--- src/rtl/control_seq_pkg.sv ---
// Shared types for the control sequencer: FSM states, instruction classes and class decode.
// CONTROL_SEQ_IRQ_EN adds the IRQ state.
package control_seq_pkg;

`ifdef CONTROL_SEQ_IRQ_EN
    typedef enum logic [1:0] {
        ST_FETCH = 2'd0,
        ST_EXEC  = 2'd1,
        ST_IRQ   = 2'd2
    } state_t;
`else
    typedef enum logic [1:0] {
        ST_FETCH = 2'd0,
        ST_EXEC  = 2'd1
    } state_t;
`endif

    typedef enum logic [1:0] {
        CLS_ALU = 2'd0,
        CLS_MEM = 2'd1,
        CLS_RSV = 2'd2,
        CLS_JMP = 2'd3
    } cls_t;

    // Top three IR bits select the class: 0xx ALU, 10x MEM, 110 reserved, 111 JMP.
    function automatic cls_t class_of(input logic [2:0] code);
        cls_t c;
        casez (code)
            3'b0??:  c = CLS_ALU;
            3'b10?:  c = CLS_MEM;
            3'b110:  c = CLS_RSV;
            3'b111:  c = CLS_JMP;
            default: c = CLS_ALU;
        endcase
        return c;
    endfunction

endpackage

--- src/rtl/control_seq_decode.sv ---
// Combinational strobe decode from IR, EXEC cycle index and carry flag.
// All strobes and field passthroughs are zero outside EXEC (J is forced high in the IRQ cycle).
module control_seq_decode
    import control_seq_pkg::*;
#(
    parameter int IW    = 8,
    parameter int ALU_W = 4,
    parameter int RS_W  = 2,
    parameter int CYC_W = 2
) (
    input  logic              in_exec,
    input  logic              in_irq,
    input  logic [IW-1:0]     ir,
    input  logic [CYC_W-1:0]  cycle,
    input  logic              carry_q,
    output cls_t              cls,
    output logic              mc,
    output logic              m,
    output logic              j,
    output logic              s,
    output logic              y,
    output logic [RS_W-1:0]   rs,
    output logic [ALU_W-1:0]  alu
);

    assign cls = class_of(ir[IW-1:IW-3]);

    // Strobe generation; memory address phase is always cycle 0, data phase the rest.
    always_comb begin
        mc  = 1'b0;
        m   = 1'b0;
        j   = 1'b0;
        s   = 1'b0;
        y   = 1'b0;
        rs  = {RS_W{1'b0}};
        alu = {ALU_W{1'b0}};
        if (in_exec) begin
            s   = ir[IW-4];
            y   = ir[IW-3];
            rs  = ir[RS_W-1:0];
            alu = ir[ALU_W-1:0];
            case (cls)
                CLS_MEM: begin
                    if (cycle == {CYC_W{1'b0}}) begin
                        mc = 1'b1;
                    end else begin
                        m = 1'b1;
                    end
                end
                CLS_JMP: j = ~(ir[IW-4] & carry_q);
                CLS_ALU: j = 1'b0;
                CLS_RSV: j = 1'b0;
                default: j = 1'b0;
            endcase
        end else if (in_irq) begin
            j = 1'b1;
        end else begin
            j = 1'b0;
        end
    end

endmodule

--- src/rtl/control_seq.sv ---
// Sequenced CPU control unit: FSM, instruction register, EXEC cycle counter and carry flag.
// Optional interrupt entry when CONTROL_SEQ_IRQ_EN is defined.
module control_seq
    import control_seq_pkg::*;
#(
    parameter int IW      = 8,
    parameter int ALU_W   = 4,
    parameter int RS_W    = 2,
    parameter int MEM_CYC = 2,
    parameter int CYC_W   = 2
) (
    input  logic              clk,
    input  logic              rst,
    input  logic [IW-1:0]     inst_in,
    input  logic              inst_valid,
    output logic              inst_ack,
    input  logic              mem_ready,
    input  logic              carry_in,
    output logic              busy,
    output logic [CYC_W-1:0]  cycle,
    output logic              MC,
    output logic              M,
    output logic              J,
    output logic              S,
    output logic              Y,
    output logic [RS_W-1:0]   RS,
    output logic [ALU_W-1:0]  ALU,
    output logic              carry_q
`ifdef CONTROL_SEQ_IRQ_EN
    ,
    input  logic              irq,
    output logic              irq_ack
`endif
);

    localparam logic [CYC_W-1:0] LAST_CYC = CYC_W'(MEM_CYC - 1);

    generate
        if (IW < 8 || MEM_CYC < 2 || MEM_CYC > (2 ** CYC_W) - 1) begin : g_bad_param
            $error("control_seq: IW must be >= 8 and MEM_CYC must fit the cycle counter");
        end
    endgenerate

    state_t             state_r, state_s;
    logic [IW-1:0]      ir_r, ir_s;
    logic [CYC_W-1:0]   cycle_r, cycle_s;
    logic               carry_r, carry_s;
    logic               ack_s;
    logic               in_irq_s;
    cls_t               cls_s;
`ifdef CONTROL_SEQ_IRQ_EN
    logic               ie_r, ie_s;

    assign in_irq_s = (state_r == ST_IRQ);
    assign irq_ack  = in_irq_s;
`else
    assign in_irq_s = 1'b0;
`endif

    assign inst_ack = ack_s;
    assign busy     = (state_r != ST_FETCH);
    assign cycle    = cycle_r;
    assign carry_q  = carry_r;

    control_seq_decode #(
        .IW    (IW),
        .ALU_W (ALU_W),
        .RS_W  (RS_W),
        .CYC_W (CYC_W)
    ) u_decode (
        .in_exec (state_r == ST_EXEC),
        .in_irq  (in_irq_s),
        .ir      (ir_r),
        .cycle   (cycle_r),
        .carry_q (carry_r),
        .cls     (cls_s),
        .mc      (MC),
        .m       (M),
        .j       (J),
        .s       (S),
        .y       (Y),
        .rs      (RS),
        .alu     (ALU)
    );

    // Next-state logic; the counter returns to 0 whenever an instruction completes.
    always_comb begin
        state_s = state_r;
        ir_s    = ir_r;
        cycle_s = cycle_r;
        carry_s = carry_r;
        ack_s   = 1'b0;
`ifdef CONTROL_SEQ_IRQ_EN
        ie_s    = ie_r;
`endif
        case (state_r)
            ST_FETCH: begin
`ifdef CONTROL_SEQ_IRQ_EN
                if (irq && ie_r) begin
                    state_s = ST_IRQ;
                end else
`endif
                if (inst_valid) begin
                    ack_s   = 1'b1;
                    ir_s    = inst_in;
                    cycle_s = {CYC_W{1'b0}};
                    state_s = ST_EXEC;
                end else begin
                    state_s = ST_FETCH;
                end
            end
            ST_EXEC: begin
                case (cls_s)
                    CLS_ALU: begin
                        carry_s = carry_in;
                        cycle_s = {CYC_W{1'b0}};
                        state_s = ST_FETCH;
                    end
                    CLS_MEM: begin
                        // mem_ready only matters in the data phase; the stall holds the counter.
                        if (cycle_r == {CYC_W{1'b0}}) begin
                            cycle_s = CYC_W'(1);
                        end else if (mem_ready) begin
                            if (cycle_r == LAST_CYC) begin
                                cycle_s = {CYC_W{1'b0}};
                                state_s = ST_FETCH;
                            end else begin
                                cycle_s = cycle_r + CYC_W'(1);
                            end
                        end else begin
                            cycle_s = cycle_r;
                        end
                    end
                    CLS_JMP: begin
                        cycle_s = {CYC_W{1'b0}};
                        state_s = ST_FETCH;
`ifdef CONTROL_SEQ_IRQ_EN
                        if (ir_r[RS_W-1:0] == {RS_W{1'b1}}) begin
                            ie_s = 1'b1;
                        end else begin
                            ie_s = ie_r;
                        end
`endif
                    end
                    CLS_RSV: begin
                        cycle_s = {CYC_W{1'b0}};
                        state_s = ST_FETCH;
                    end
                    default: begin
                        cycle_s = {CYC_W{1'b0}};
                        state_s = ST_FETCH;
                    end
                endcase
            end
`ifdef CONTROL_SEQ_IRQ_EN
            ST_IRQ: begin
                ie_s    = 1'b0;
                state_s = ST_FETCH;
            end
`endif
            default: begin
                cycle_s = {CYC_W{1'b0}};
                state_s = ST_FETCH;
            end
        endcase
    end

    // State, IR, counter and carry registers with synchronous reset.
    always_ff @(posedge clk) begin
        if (rst) begin
            state_r <= ST_FETCH;
            ir_r    <= {IW{1'b0}};
            cycle_r <= {CYC_W{1'b0}};
            carry_r <= 1'b0;
`ifdef CONTROL_SEQ_IRQ_EN
            ie_r    <= 1'b1;
`endif
        end else begin
            state_r <= state_s;
            ir_r    <= ir_s;
            cycle_r <= cycle_s;
            carry_r <= carry_s;
`ifdef CONTROL_SEQ_IRQ_EN
            ie_r    <= ie_s;
`endif
        end
    end

endmodule

--- config.mk ---
export PLATFORM = asap7
export DESIGN_NAME = control_seq
export DESIGN_NICKNAME = d
export VERILOG_FILES = /design/src/rtl/control_seq_pkg.sv /design/src/rtl/control_seq_decode.sv /design/src/rtl/control_seq.sv
export SDC_FILE = /design/constraint.sdc
export NUM_CORES = 1
export LEC_CHECK = 0
export BUFFER_PORTS_ARGS = -buffer_cell BUFx3_ASAP7_75t_R
export CORE_MARGIN = 3
export CORE_UTILIZATION = 40
export CORNER = BC
export CTS_CLUSTER_DIAMETER = 20
export DETAILED_ROUTE_END_ITERATION = 6
export PLACE_DENSITY_LB_ADDON = 0.25
export SLEW_MARGIN = 10
export SYNTH_ARGS = -nofsm -noshare
export SYNTH_HDL_FRONTEND = slang
export SYNTH_SLANG_ARGS = --single-unit
--- constraint.sdc ---
# times in ps, capacitances in fF
create_clock -name clk -period 430 [get_ports clk]
set_clock_uncertainty 10 [all_clocks]
set_input_delay 21.5 -clock clk [delete_from_list [all_inputs] [get_ports clk]]
set_output_delay 21.5 -clock clk [all_outputs]
set_load 0.5 [all_outputs]
==> results of run 1 <==
[cell type report]
type	count	area (µm²)	area share
Multi-Input combinational cell	38	4.024	0.3243
Sequential cell	12	3.499	0.2820
Timing Repair Buffer	39	3.251	0.2620
Tap cell	32	0.9331	0.07521
Inverter	8	0.3645	0.02938
Clock buffer	4	0.3353	0.02703
[metal layers]
metal  vias to the layer above  global-route usage  share of wire
M1                         284                   -              -
M2                         326             0.04100           0.32
M3                          45             0.04082           0.40
M4                          16             0.02742           0.18
M5                           0             0.01528          0.095
M6                           0                   0              0
M7                           -                   0              0
[worst paths after layout]
| check | startpoint | to | cells past startpoint |
|---|---|---|---|
| max | state_r[0] | inst_ack | 3 |
| min | rst | cycle[1] | 3 |
| max reg2reg | state_r[0] | ir_r[6] | 3 |
| min reg2reg | cycle[0] | cycle[0] | 1 |
[cells in the mapped netlist, types with 2 or more instances]
master	count
DFFHQNx1	12
OA211x2	10
NAND2x1	8
INVx1	7
NOR2x1	7
AO21x1	2
BUFx2	2
BUFx6f	2
[power breakdown]
part | switching (mW) | internal (mW) | leakage [nW]
registers | 0.00365 | 0.0456 | 1.94
clock network | 0.0147 | 0.0150 | 0.217
logic | 0.00788 | 0.0125 | 5.32
total | 0.0263 | 0.0731 | 7.47
[metrics by stage]
stage	power, mW	utilization	instance area, µm²	hold WS, ps
6_report	0.09938	0.6332	12.41	2.565
5_1_grt	0.1020	0.6332	12.41	2.435
4_1_cts	0.09970	0.6332	12.41	1.093
3_5_place_dp	0.06903	0.5751	11.27	21.76
3_3_place_gp	0.06891	0.5751	11.27	21.37
2_1_floorplan	0.06227	-	8.325	6.234
[worst max-delay path: cells and delay by family (launching register included)]
| family | cells | cell delay [ps] |
|---|---|---|
| buffers and inverters | 2 | 31 |
| and+or+nand+nor | 1 | 47 |
| DFF | 1 | 68 |
[placed cells by master, fill, tap and decap left out, drive strengths merged]
cell type,count
OAI22,1
OA211,10
AO21,2
OA22,1
AOI21,1
DFFHQN,12
OR3,1
NAND2,9
INV,8
NOR2,7
OR2,1
BUF,43
OA21,1
AND2,1
AND3,1
NOR3,1
AOI211,1
[registers in the layout, indices dropped and copies added, names as in the netlist]
name	flops
ir_r	8
state_r	1
cycle	2
carry_q	1
[logic make-up (layout without fill, tap and decap cells)]
family | after synthesis | in the layout | share of synthesized area
and+or+nand+nor | 21 | 21 | 0.2399
AOI/OAI and AO/OA | 17 | 17 | 0.2434
DFF | 12 | 12 | 0.4203
buffers and inverters | 12 | 51 | 0.09632
==> summary.md, run 1 <==
| Metric | Value |
|---|---|
| Post-synthesis cell area | `around 8.3 µm²` |
| Max-slew violations | `0` |
| Post-Place Cells | `about 120` |
| Final nets | `115` |
| Share of flip-flops with an asynchronous set or reset | `0` |
| Synth area leader | `DFFHQNx1` |
| IO Pins | `29` |
| Setup TNS | `0 ps` |
| Root Driver | `BUFx2` |
| PostCTS Resize Cnt | `0` |
| Crit path kind | `reg2out` |
| Pre-CTS setup slack | `242.4 ps` |
| CP Launch Type | `flip-flop` |
| M3 wire len | `89 µm` |
| Layout area overhead | `49.04%` |
| Critical path's slowest cell | `DFFHQNx1` |
| DR WL/cell | `~1.7 µm` |
| First-pass GRT wire length | `338 µm` |
| CP Max Fanout | `17` |
| Wire length on M2 | `70 µm` |
| Iteration-0 DRC count of the detailed router | `30` |
| Die Y | `10.56 µm` |
| Seq cells post-synth | `12` |
| CP endpoint kind | `output port` |
| Die ar. | `111.6 µm²` |
| Top-area cell type share of the netlist area | `0.4203` |
| Relative slew margins | `0.7537` |
| Final Hold Fails | `0` |
| Synth cell types | `20` |
| Worst Hold Class | `in2reg` |
| Max Clk Rate | `4695 MHz` |
| Starting density of the core | `0.4248` |
| Vias per inst | `5.045` |
| Fin cells | `133` |
| CP Cell Sequence | `NAND2x2 > INVx1 > BUFx3` |
| Final GP Congestion | `about 0.46` |
| R2R Setup Slk | `242 ps` |
| H-tree levels | `1` |
| Die Wd | `10.56 µm` |
| Largest net degree at the start of global routing | `18` |
| Number of global-route vias before repair | `~680` |
| Slowest cell delay on critical path | `roughly 68 ps` |
| RSZ-0062 raised after global routing | `false` |
| GR Overflow Total | `0` |
| Critical path arrival | `182 ps` |
| Post-synthesis net count | `75` |
| VDD IR max | `slightly above 2 mV` |
| Antenna diode count | `0` |
| Via Count | `671` |
| Fin crit share | `0.4954` |
| # fillers | `121` |
| Total Routing Usage GR | `0.02482` |
| Total core area | `19.60 µm²` |
| Lkg Pwr | `7.473 nW` |
| Final min period | `between 200 and 250 ps` |
| Clock Sinks | `12` |
| WL M4 | `41 µm` |
| Row count | `16` |
| Total wire length | `222 µm` |
| IO buf count | `28` |
| Top cells by area, synth | `DFFHQNx1 42%, OA211x2 14%, NAND2x1 8.4%` |
| CTS clock-pin slew for the worst setup and hold paths | `17 ps` |
| Cells after Synth | `62` |
| Register area share after synthesis | `0.4203` |
| Initial DRT Pass Iterations | `2` |
| Setup WS post-layout | `217.0 ps` |
| Share of layout cells above drive strength 1 | `0.5842` |
| Worst skew pair latency | `30 ps` |
| Clk buf depth | `2` |
| Status | `finished, final reports clean` |
| Avg Synthesized Cell Area | `0.1343 µm²` |
| Dpl hpwl | `180.9 µm` |
| Final ANT Viol Nets | `0` |
| WP data required | `roughly 400 ps` |
| PD cells | `8010 mW/mm²` |
| Max Cap Violations | `0` |
| CTS tree | `built` |
| Num CTS Buffers | `3` |
| # DRC | `0` |
| Synth Flop Type | `DFFHQNx1` |
| YS warnings | `1` |
| Number of buffers inserted by hold repair at cts | `11` |
| Worst slew pin tran | `78.81 ps` |
| Setup Fix Bufs, Post-CTS | `0` |
| Finish-stage setup viols | `0` |
Note: power is estimated with default switching activity, not from simulation.
==> run 2: changes to the inputs <==
==> constraint.sdc (replaced) <==
# times in ps, capacitances in fF
create_clock -name clk -period 200 [get_ports clk]
set_clock_uncertainty 10 [all_clocks]
set_input_delay 10 -clock clk [delete_from_list [all_inputs] [get_ports clk]]
set_output_delay 10 -clock clk [all_outputs]
set_load 0.5 [all_outputs]
==> run 2 against run 1 <==
  * Non-clock buffer count up 12
  * Clock power is 120% higher
  * Critical endpoint is now J
  * Critical path depth grew 1
  * Design area up 7.2%
  * Count of clock-buffer cells in the layout unchanged
  * Flip-flop and latch count unchanged
  * Register-to-register slack worse by 210 ps
  * Global-route usage grew 0.15 points
  * Die area is the same
  * First-iteration DRC count is 20% lower
  * Sequential power up 110%
==> summary.md, run 2 (synthesis results as in run 1) <==
| Metric | Value |
|---|---|
| Final nets | `127` |
| WP data required | `180 ps` |
| Final ANT Viol Nets | `0` |
| Clock Sinks | `12` |
| Fin cells | `between 100 and 150` |
| IO buf count | `28` |
| Dpl hpwl | `182.7 µm` |
| Post-Place Cells | `119` |
| Reg area | `~3.5 µm²` |
| Most frequent cells in the layout | `29 x BUFx3, 25 x BUFx2, 12 x DFFHQNx1` |
| WL M4 | `42 µm` |
| Row count | `16` |
| PD cells | `16,510 mW/mm²` |
| Fin crit share | `0.9203` |
| First-pass GRT wire length | `364 µm` |
| Critical path arrival | `roughly 160 ps` |
| Total wire length | `234 µm` |
| Relative slew margins | `0.8117` |
| RSZ-0062 raised after global routing | `false` |
| Die Y | `10.56 µm` |
| Setup TNS | `0 ps` |
| Max-slew violations | `0` |
| Total core area | `19.60 µm²` |
| Worst R2R Path Depth | `3` |
| M3 wire len | `95 µm` |
| Worst slew pin tran | `approximately 60 ps` |
| Worst Hold Class | `in2reg` |
| Number of buffers inserted by hold repair at cts | `21` |
| Largest Register | `ir_r` |
| Antenna diode count | `0` |
| PostCTS Resize Cnt | `0` |
| Max reg flops | `8` |
| # DRC | `0` |
| Max Clk Rate | `roughly 5400 MHz` |
| Root Driver | `BUFx2` |
| CP endpoint kind | `output port` |
| Iteration-0 DRC count of the detailed router | `24` |
| Share of layout cells above drive strength 1 | `0.6283` |
| CP Launch Type | `flip-flop` |
| Final GP Congestion | `approximately 0.46` |
| CP Max Fanout | `6` |
| Multi-input combinational cell area | `~4.0 µm²` |
| Vias per inst | `between 5 and 6` |
| Largest net degree at the start of global routing | `18` |
| Initial DRT Pass Iterations | `2` |
| Die Wd | `around 11 µm` |
| Worst skew pair latency | `30 ps` |
| Final cell utilization of the core | `0.6786` |
| VDD IR max | `between 4 and 5 mV` |
| Commonest non-fill, non-tap cell in the layout | `BUFx3` |
| Status | `finished, final reports clean` |
| Crit path kind | `reg2out` |
| Total Routing Usage GR | `0.02630` |
| Final min period | `184.1 ps` |
| Max Cap Violations | `0` |
| Wire length on M2 | `74 µm` |
| Layout area overhead | `59.72%` |
| Top sig layer | `M5` |
| Lkg Pwr | `roughly 8.1 nW` |
| CTS clock-pin slew for the worst setup and hold paths | `roughly 17 ps` |
| IO Pins | `29` |
| Setup Fix Bufs, Post-CTS | `0` |
| Die ar. | `between 100 and 150 µm²` |
| Starting density of the core | `0.4248` |
| Final Hold Fails | `0` |
| Finish-stage setup viols | `0` |
| CTS tree | `built` |
| WHS Path Cells | `4` |
| H-tree levels | `1` |
| Num CTS Buffers | `3` |
| PnR Total Power | `0.2196 mW` |
| DR WL/cell | `1.614 µm` |
| Number of global-route vias before repair | `738` |
| Clk buf depth | `2` |
| GR Overflow Total | `0` |
| # fillers | `102` |
| Via Count | `746` |
[run 2: cell types whose count changed in the layout (fill, tap and decap cells not counted), sizes merged]
cell / change
BUF: +12
[run 2: where the power goes]
group          leakage (nW)  internal (mW)  switching [mW]
Combinational          5.91         0.0311          0.0192
Sequential             1.94         0.0982         0.00714
Clock                 0.217         0.0322          0.0317
Total                  8.06          0.161          0.0581
[run 2: critical path, cell delays in order, from the launching register on]
cell	delay, ps
DFFHQNx1	59
BUFx3	25
NOR2x1	10
OA211x2	27
BUFx3	13
[run 2: path summary, 6_finish.rpt]
kind               from          to  slack, ps
max reg2reg  state_r[0]     ir_r[6]         35
min reg2reg    cycle[1]    cycle[1]         37
max          state_r[0]           J         16
min                 rst  state_r[0]          2
[run 2: metal layers]
metal / track usage / vias up
M3: 0.04544 / 58
M5: 0.01491 / 0
M6: 0 / 0
M1: - / 308
M4: 0.02850 / 16
M2: 0.04251 / 364
M7: 0 / -
[run 2: through the flow]
step           setup WS [ps]  hold WS [ps]  area, µm²
6_report               15.94         2.330      13.30
5_1_grt                9.961         1.124      13.30
4_1_cts                15.23       0.09951      13.22
3_5_place_dp           31.49         10.50      11.36
3_3_place_gp           34.00         10.20      11.36
2_1_floorplan          57.58        -5.266      8.325
[run 2: area by class of cell]
cell class / instances / share of cell area
timing repair buffer: 51 / 0.3114
multi-input combinational: 38 / 0.3026
sequential: 12 / 0.2632
tap: 32 / 0.07018
inverter: 8 / 0.02741
clock buffer: 4 / 0.02522
==> run 3: changes to the inputs <==
--- a/config.mk
+++ b/config.mk
@@ -15,4 +15,6 @@
 export SLEW_MARGIN = 10
 export SYNTH_ARGS = -nofsm -noshare
 export SYNTH_HDL_FRONTEND = slang
+export SYNTH_HIERARCHICAL = 1
+export SYNTH_MINIMUM_KEEP_SIZE = 0
 export SYNTH_SLANG_ARGS = --single-unit
==> run 3 against run 2 <==
  * Global-route usage decreased by 0.058 points
  * Worst setup slack got worse by 0.81 ps
  * Critical path depth unchanged
  * Design area increased by 0.22%
  * Via count decreased by 0.94%
  * Power increased by 0.67%
  * Critical path type unchanged
==> summary.md, run 3 <==
| Metric | Value |
|---|---|
| Top-count cell post-synth | `INVx1` |
| Total wire length | `240 µm` |
| Final ANT Viol Nets | `0` |
| Setup Fix Bufs, Post-CTS | `0` |
| M3 wire len | `108 µm` |
| Synth cell types | `24` |
| IO Pins | `29` |
| RSZ-0062 raised after global routing | `false` |
| Vias per inst | `between 5 and 6` |
| Status | `finished, final reports clean` |
| Die Y | `10.80 µm` |
| WP buf/inv | `2` |
| Worst slew pin tran | `between 40 and 50 ps` |
| Synth area leader | `DFFHQNx1` |
| CTS tree | `built` |
| Die Wd | `10.80 µm` |
| XOR/XNOR Fraction of Synth Area | `0` |
| CP Cell Sequence | `INVx2 > AND2x4 > AO32x1 > BUFx3` |
| Commonest non-fill, non-tap cell in the layout | `BUFx3` |
| Final min period | `184.9 ps` |
| Slowest cell delay on critical path | `53 ps` |
| Total Routing Usage GR | `0.02572` |
| Relative slew margins | `0.8732` |
| CP top delay family | `flip-flops` |
| Via Count | `739` |
| WP data required | `180 ps` |
| PD cells | `approximately 17,000 mW/mm²` |
| Avg Synthesized Cell Area | `about 0.12 µm²` |
| IO buf count | `28` |
| Multi-input combinational cell area | `~4.5 µm²` |
| Top cells by count, synth | `15 x INVx1, 12 x DFFHQNx1, 9 x OA211x2, 8 x OR2x2, 7 x AND2x2` |
| DR WL/cell | `about 1.6 µm` |
| GR Overflow Total | `0` |
| First-pass GRT wire length | `roughly 360 µm` |
| Largest family of logic cells by synthesized area | `simple AND/OR/NAND/NOR gates` |
| CP endpoint kind | `output port` |
| Top sig layer | `M5` |
| Max Cap Violations | `0` |
| Compound-Gate Fraction of Synth Area | `0.2101` |
| Adder-cell area share of the yosys netlist | `0` |
| Row count | `16` |
| Top cells by area, synth | `DFFHQNx1 38%, OA211x2 11%, OR2x2 7.6%` |
| Antenna diode count | `0` |
| Final cell utilization of the core | `0.6491` |
| Cells after Synth | `76` |
| Max reg flops | `8` |
| Max-slew violations | `0` |
| Post-synthesis net count | `89` |
| Simple-gate share of the synthesized area | `0.2733` |
| R2R Setup Slk | `about 32 ps` |
| VDD IR max | `5.114 mV` |
| Share of flip-flops with an asynchronous set or reset | `0` |
| Register area share after synthesis | `0.3791` |
| Critical path arrival | `165 ps` |
| CP Launch Type | `flip-flop` |
| Worst skew pair latency | `a little over 30 ps` |
| Largest Register | `ir_r` |
| PnR Total Power | `0.2210 mW` |
| Post-synthesis cell area | `9.229 µm²` |
| WL M4 | `28 µm` |
| # fillers | `119` |
| CTS clock-pin slew for the worst setup and hold paths | `18 ps` |
| Top-area cell type share of the netlist area | `0.3791` |
| Lkg Pwr | `8.590 nW` |
| Num CTS Buffers | `3` |
| Die ar. | `116.7 µm²` |
| Layout area overhead | `44.39%` |
| Share of layout cells above drive strength 1 | `0.6609` |
| Initial DRT Pass Iterations | `2` |
| Starting density of the core | `0.4496` |
| Number of global-route vias before repair | `750` |
| Clk buf depth | `2` |
| Clock Sinks | `12` |
| Reg area | `3.499 µm²` |
| Seq cells post-synth | `12` |
| Final Hold Fails | `0` |
| Critical path's slowest cell | `DFFHQNx1` |
| Max Clk Rate | `5409 MHz` |
| CP Max Fanout | `12` |
| Synth Flop Type | `DFFHQNx1` |
| Fin crit share | `0.9244` |
| Worst Hold Class | `in2reg` |
| Iteration-0 DRC count of the detailed router | `5` |
| Wire length on M2 | `76 µm` |
| YS warnings | `33` |
| Root Driver | `BUFx2` |
| H-tree levels | `1` |
| Crit path kind | `reg2out` |
| Most frequent cells in the layout | `28 x BUFx3, 14 x INVx1, 14 x BUFx2` |
| Finish-stage setup viols | `0` |
| Setup TNS | `0 ps` |
| Total core area | `20.53 µm²` |
| Final GP Congestion | `0.4542` |
| Largest net degree at the start of global routing | `13` |
| Final nets | `129` |
| # DRC | `0` |
| Dpl hpwl | `196 µm` |
-- run 3: cell count changes after synthesis, moves of 2 or more --
cell,delta
AND4x2,+2
NAND2x1,-5
INVx1,+8
AND2x2,+6
OR2x2,+8
NOR2x1,-6
-- run 3: worst paths after layout --
| path | start | to | cells after the start |
|---|---|---|---|
| max reg2reg | ir_r[6] | cycle[0] | 8 |
| max | state_r[0] | J | 4 |
| min | rst | cycle[1] | 4 |
| min reg2reg | cycle[1] | cycle[1] | 1 |
-- run 3: metal layers --
metal | vias up | global-route usage
M3 | 37 | 0.04814
M4 | 21 | 0.01972
M2 | 362 | 0.04271
M1 | 319 | -
M7 | - | 0
M6 | 0 | 0
M5 | 0 | 0.01668
-- run 3: repair_timing --
| action | 4_1_cts | 5_1_grt |
|---|---|---|
| hold endpoints to repair | 5 | 0 |
| hold buffers | 11 | 0 |
| gates resized for setup | 0 | 1 |
| endpoints found under the setup margin | 0 | 1 |
-- run 3: kinds of logic (layout without fill, tap and decap cells) --
logic type	Yosys count	after routing
simple gates	26	26
buf+inv	21	60
compound gates	16	16
flops	12	12
other cells	1	1
-- run 3: per-stage QoR --
stage               cells  cell area, µm²  hold WS, ps  setup WS, ps
floorplan              76           9.229       -5.266         47.59
global placement      132           12.17        9.645         40.12
detailed placement    132           12.17        10.05         36.92
CTS                   147           13.31        3.032        0.7016
global route          147           13.33        2.364         10.50
finish                147           13.33        3.305         15.13
-- run 3: worst reg2reg max path, stage delays in order, from the launching register on --
cell and delay, ps:
DFFHQNx1 37, INVx1 10, INVx1 12, OA21x2 19, INVx1 6, OR3x1 22, OA22x2 23, AOI211x1 11
BUFx2 15
-- run 3: where the power goes --
| part | internal (mW) | leakage, nW | switching [mW] |
|---|---|---|---|
| clock network | 0.0322 | 0.217 | 0.0329 |
| logic | 0.0317 | 6.44 | 0.0227 |
| registers | 0.0981 | 1.94 | 0.00350 |
-- run 3: final cells by class --
type,count,share of cell area
Multi-Input combinational cell,42,0.3348
Sequential cell,12,0.2626
Timing Repair Buffer,39,0.2440
Tap cell,32,0.07002
Inverter,17,0.06018
Clock buffer,4,0.02516
Tie cell,1,0.003282
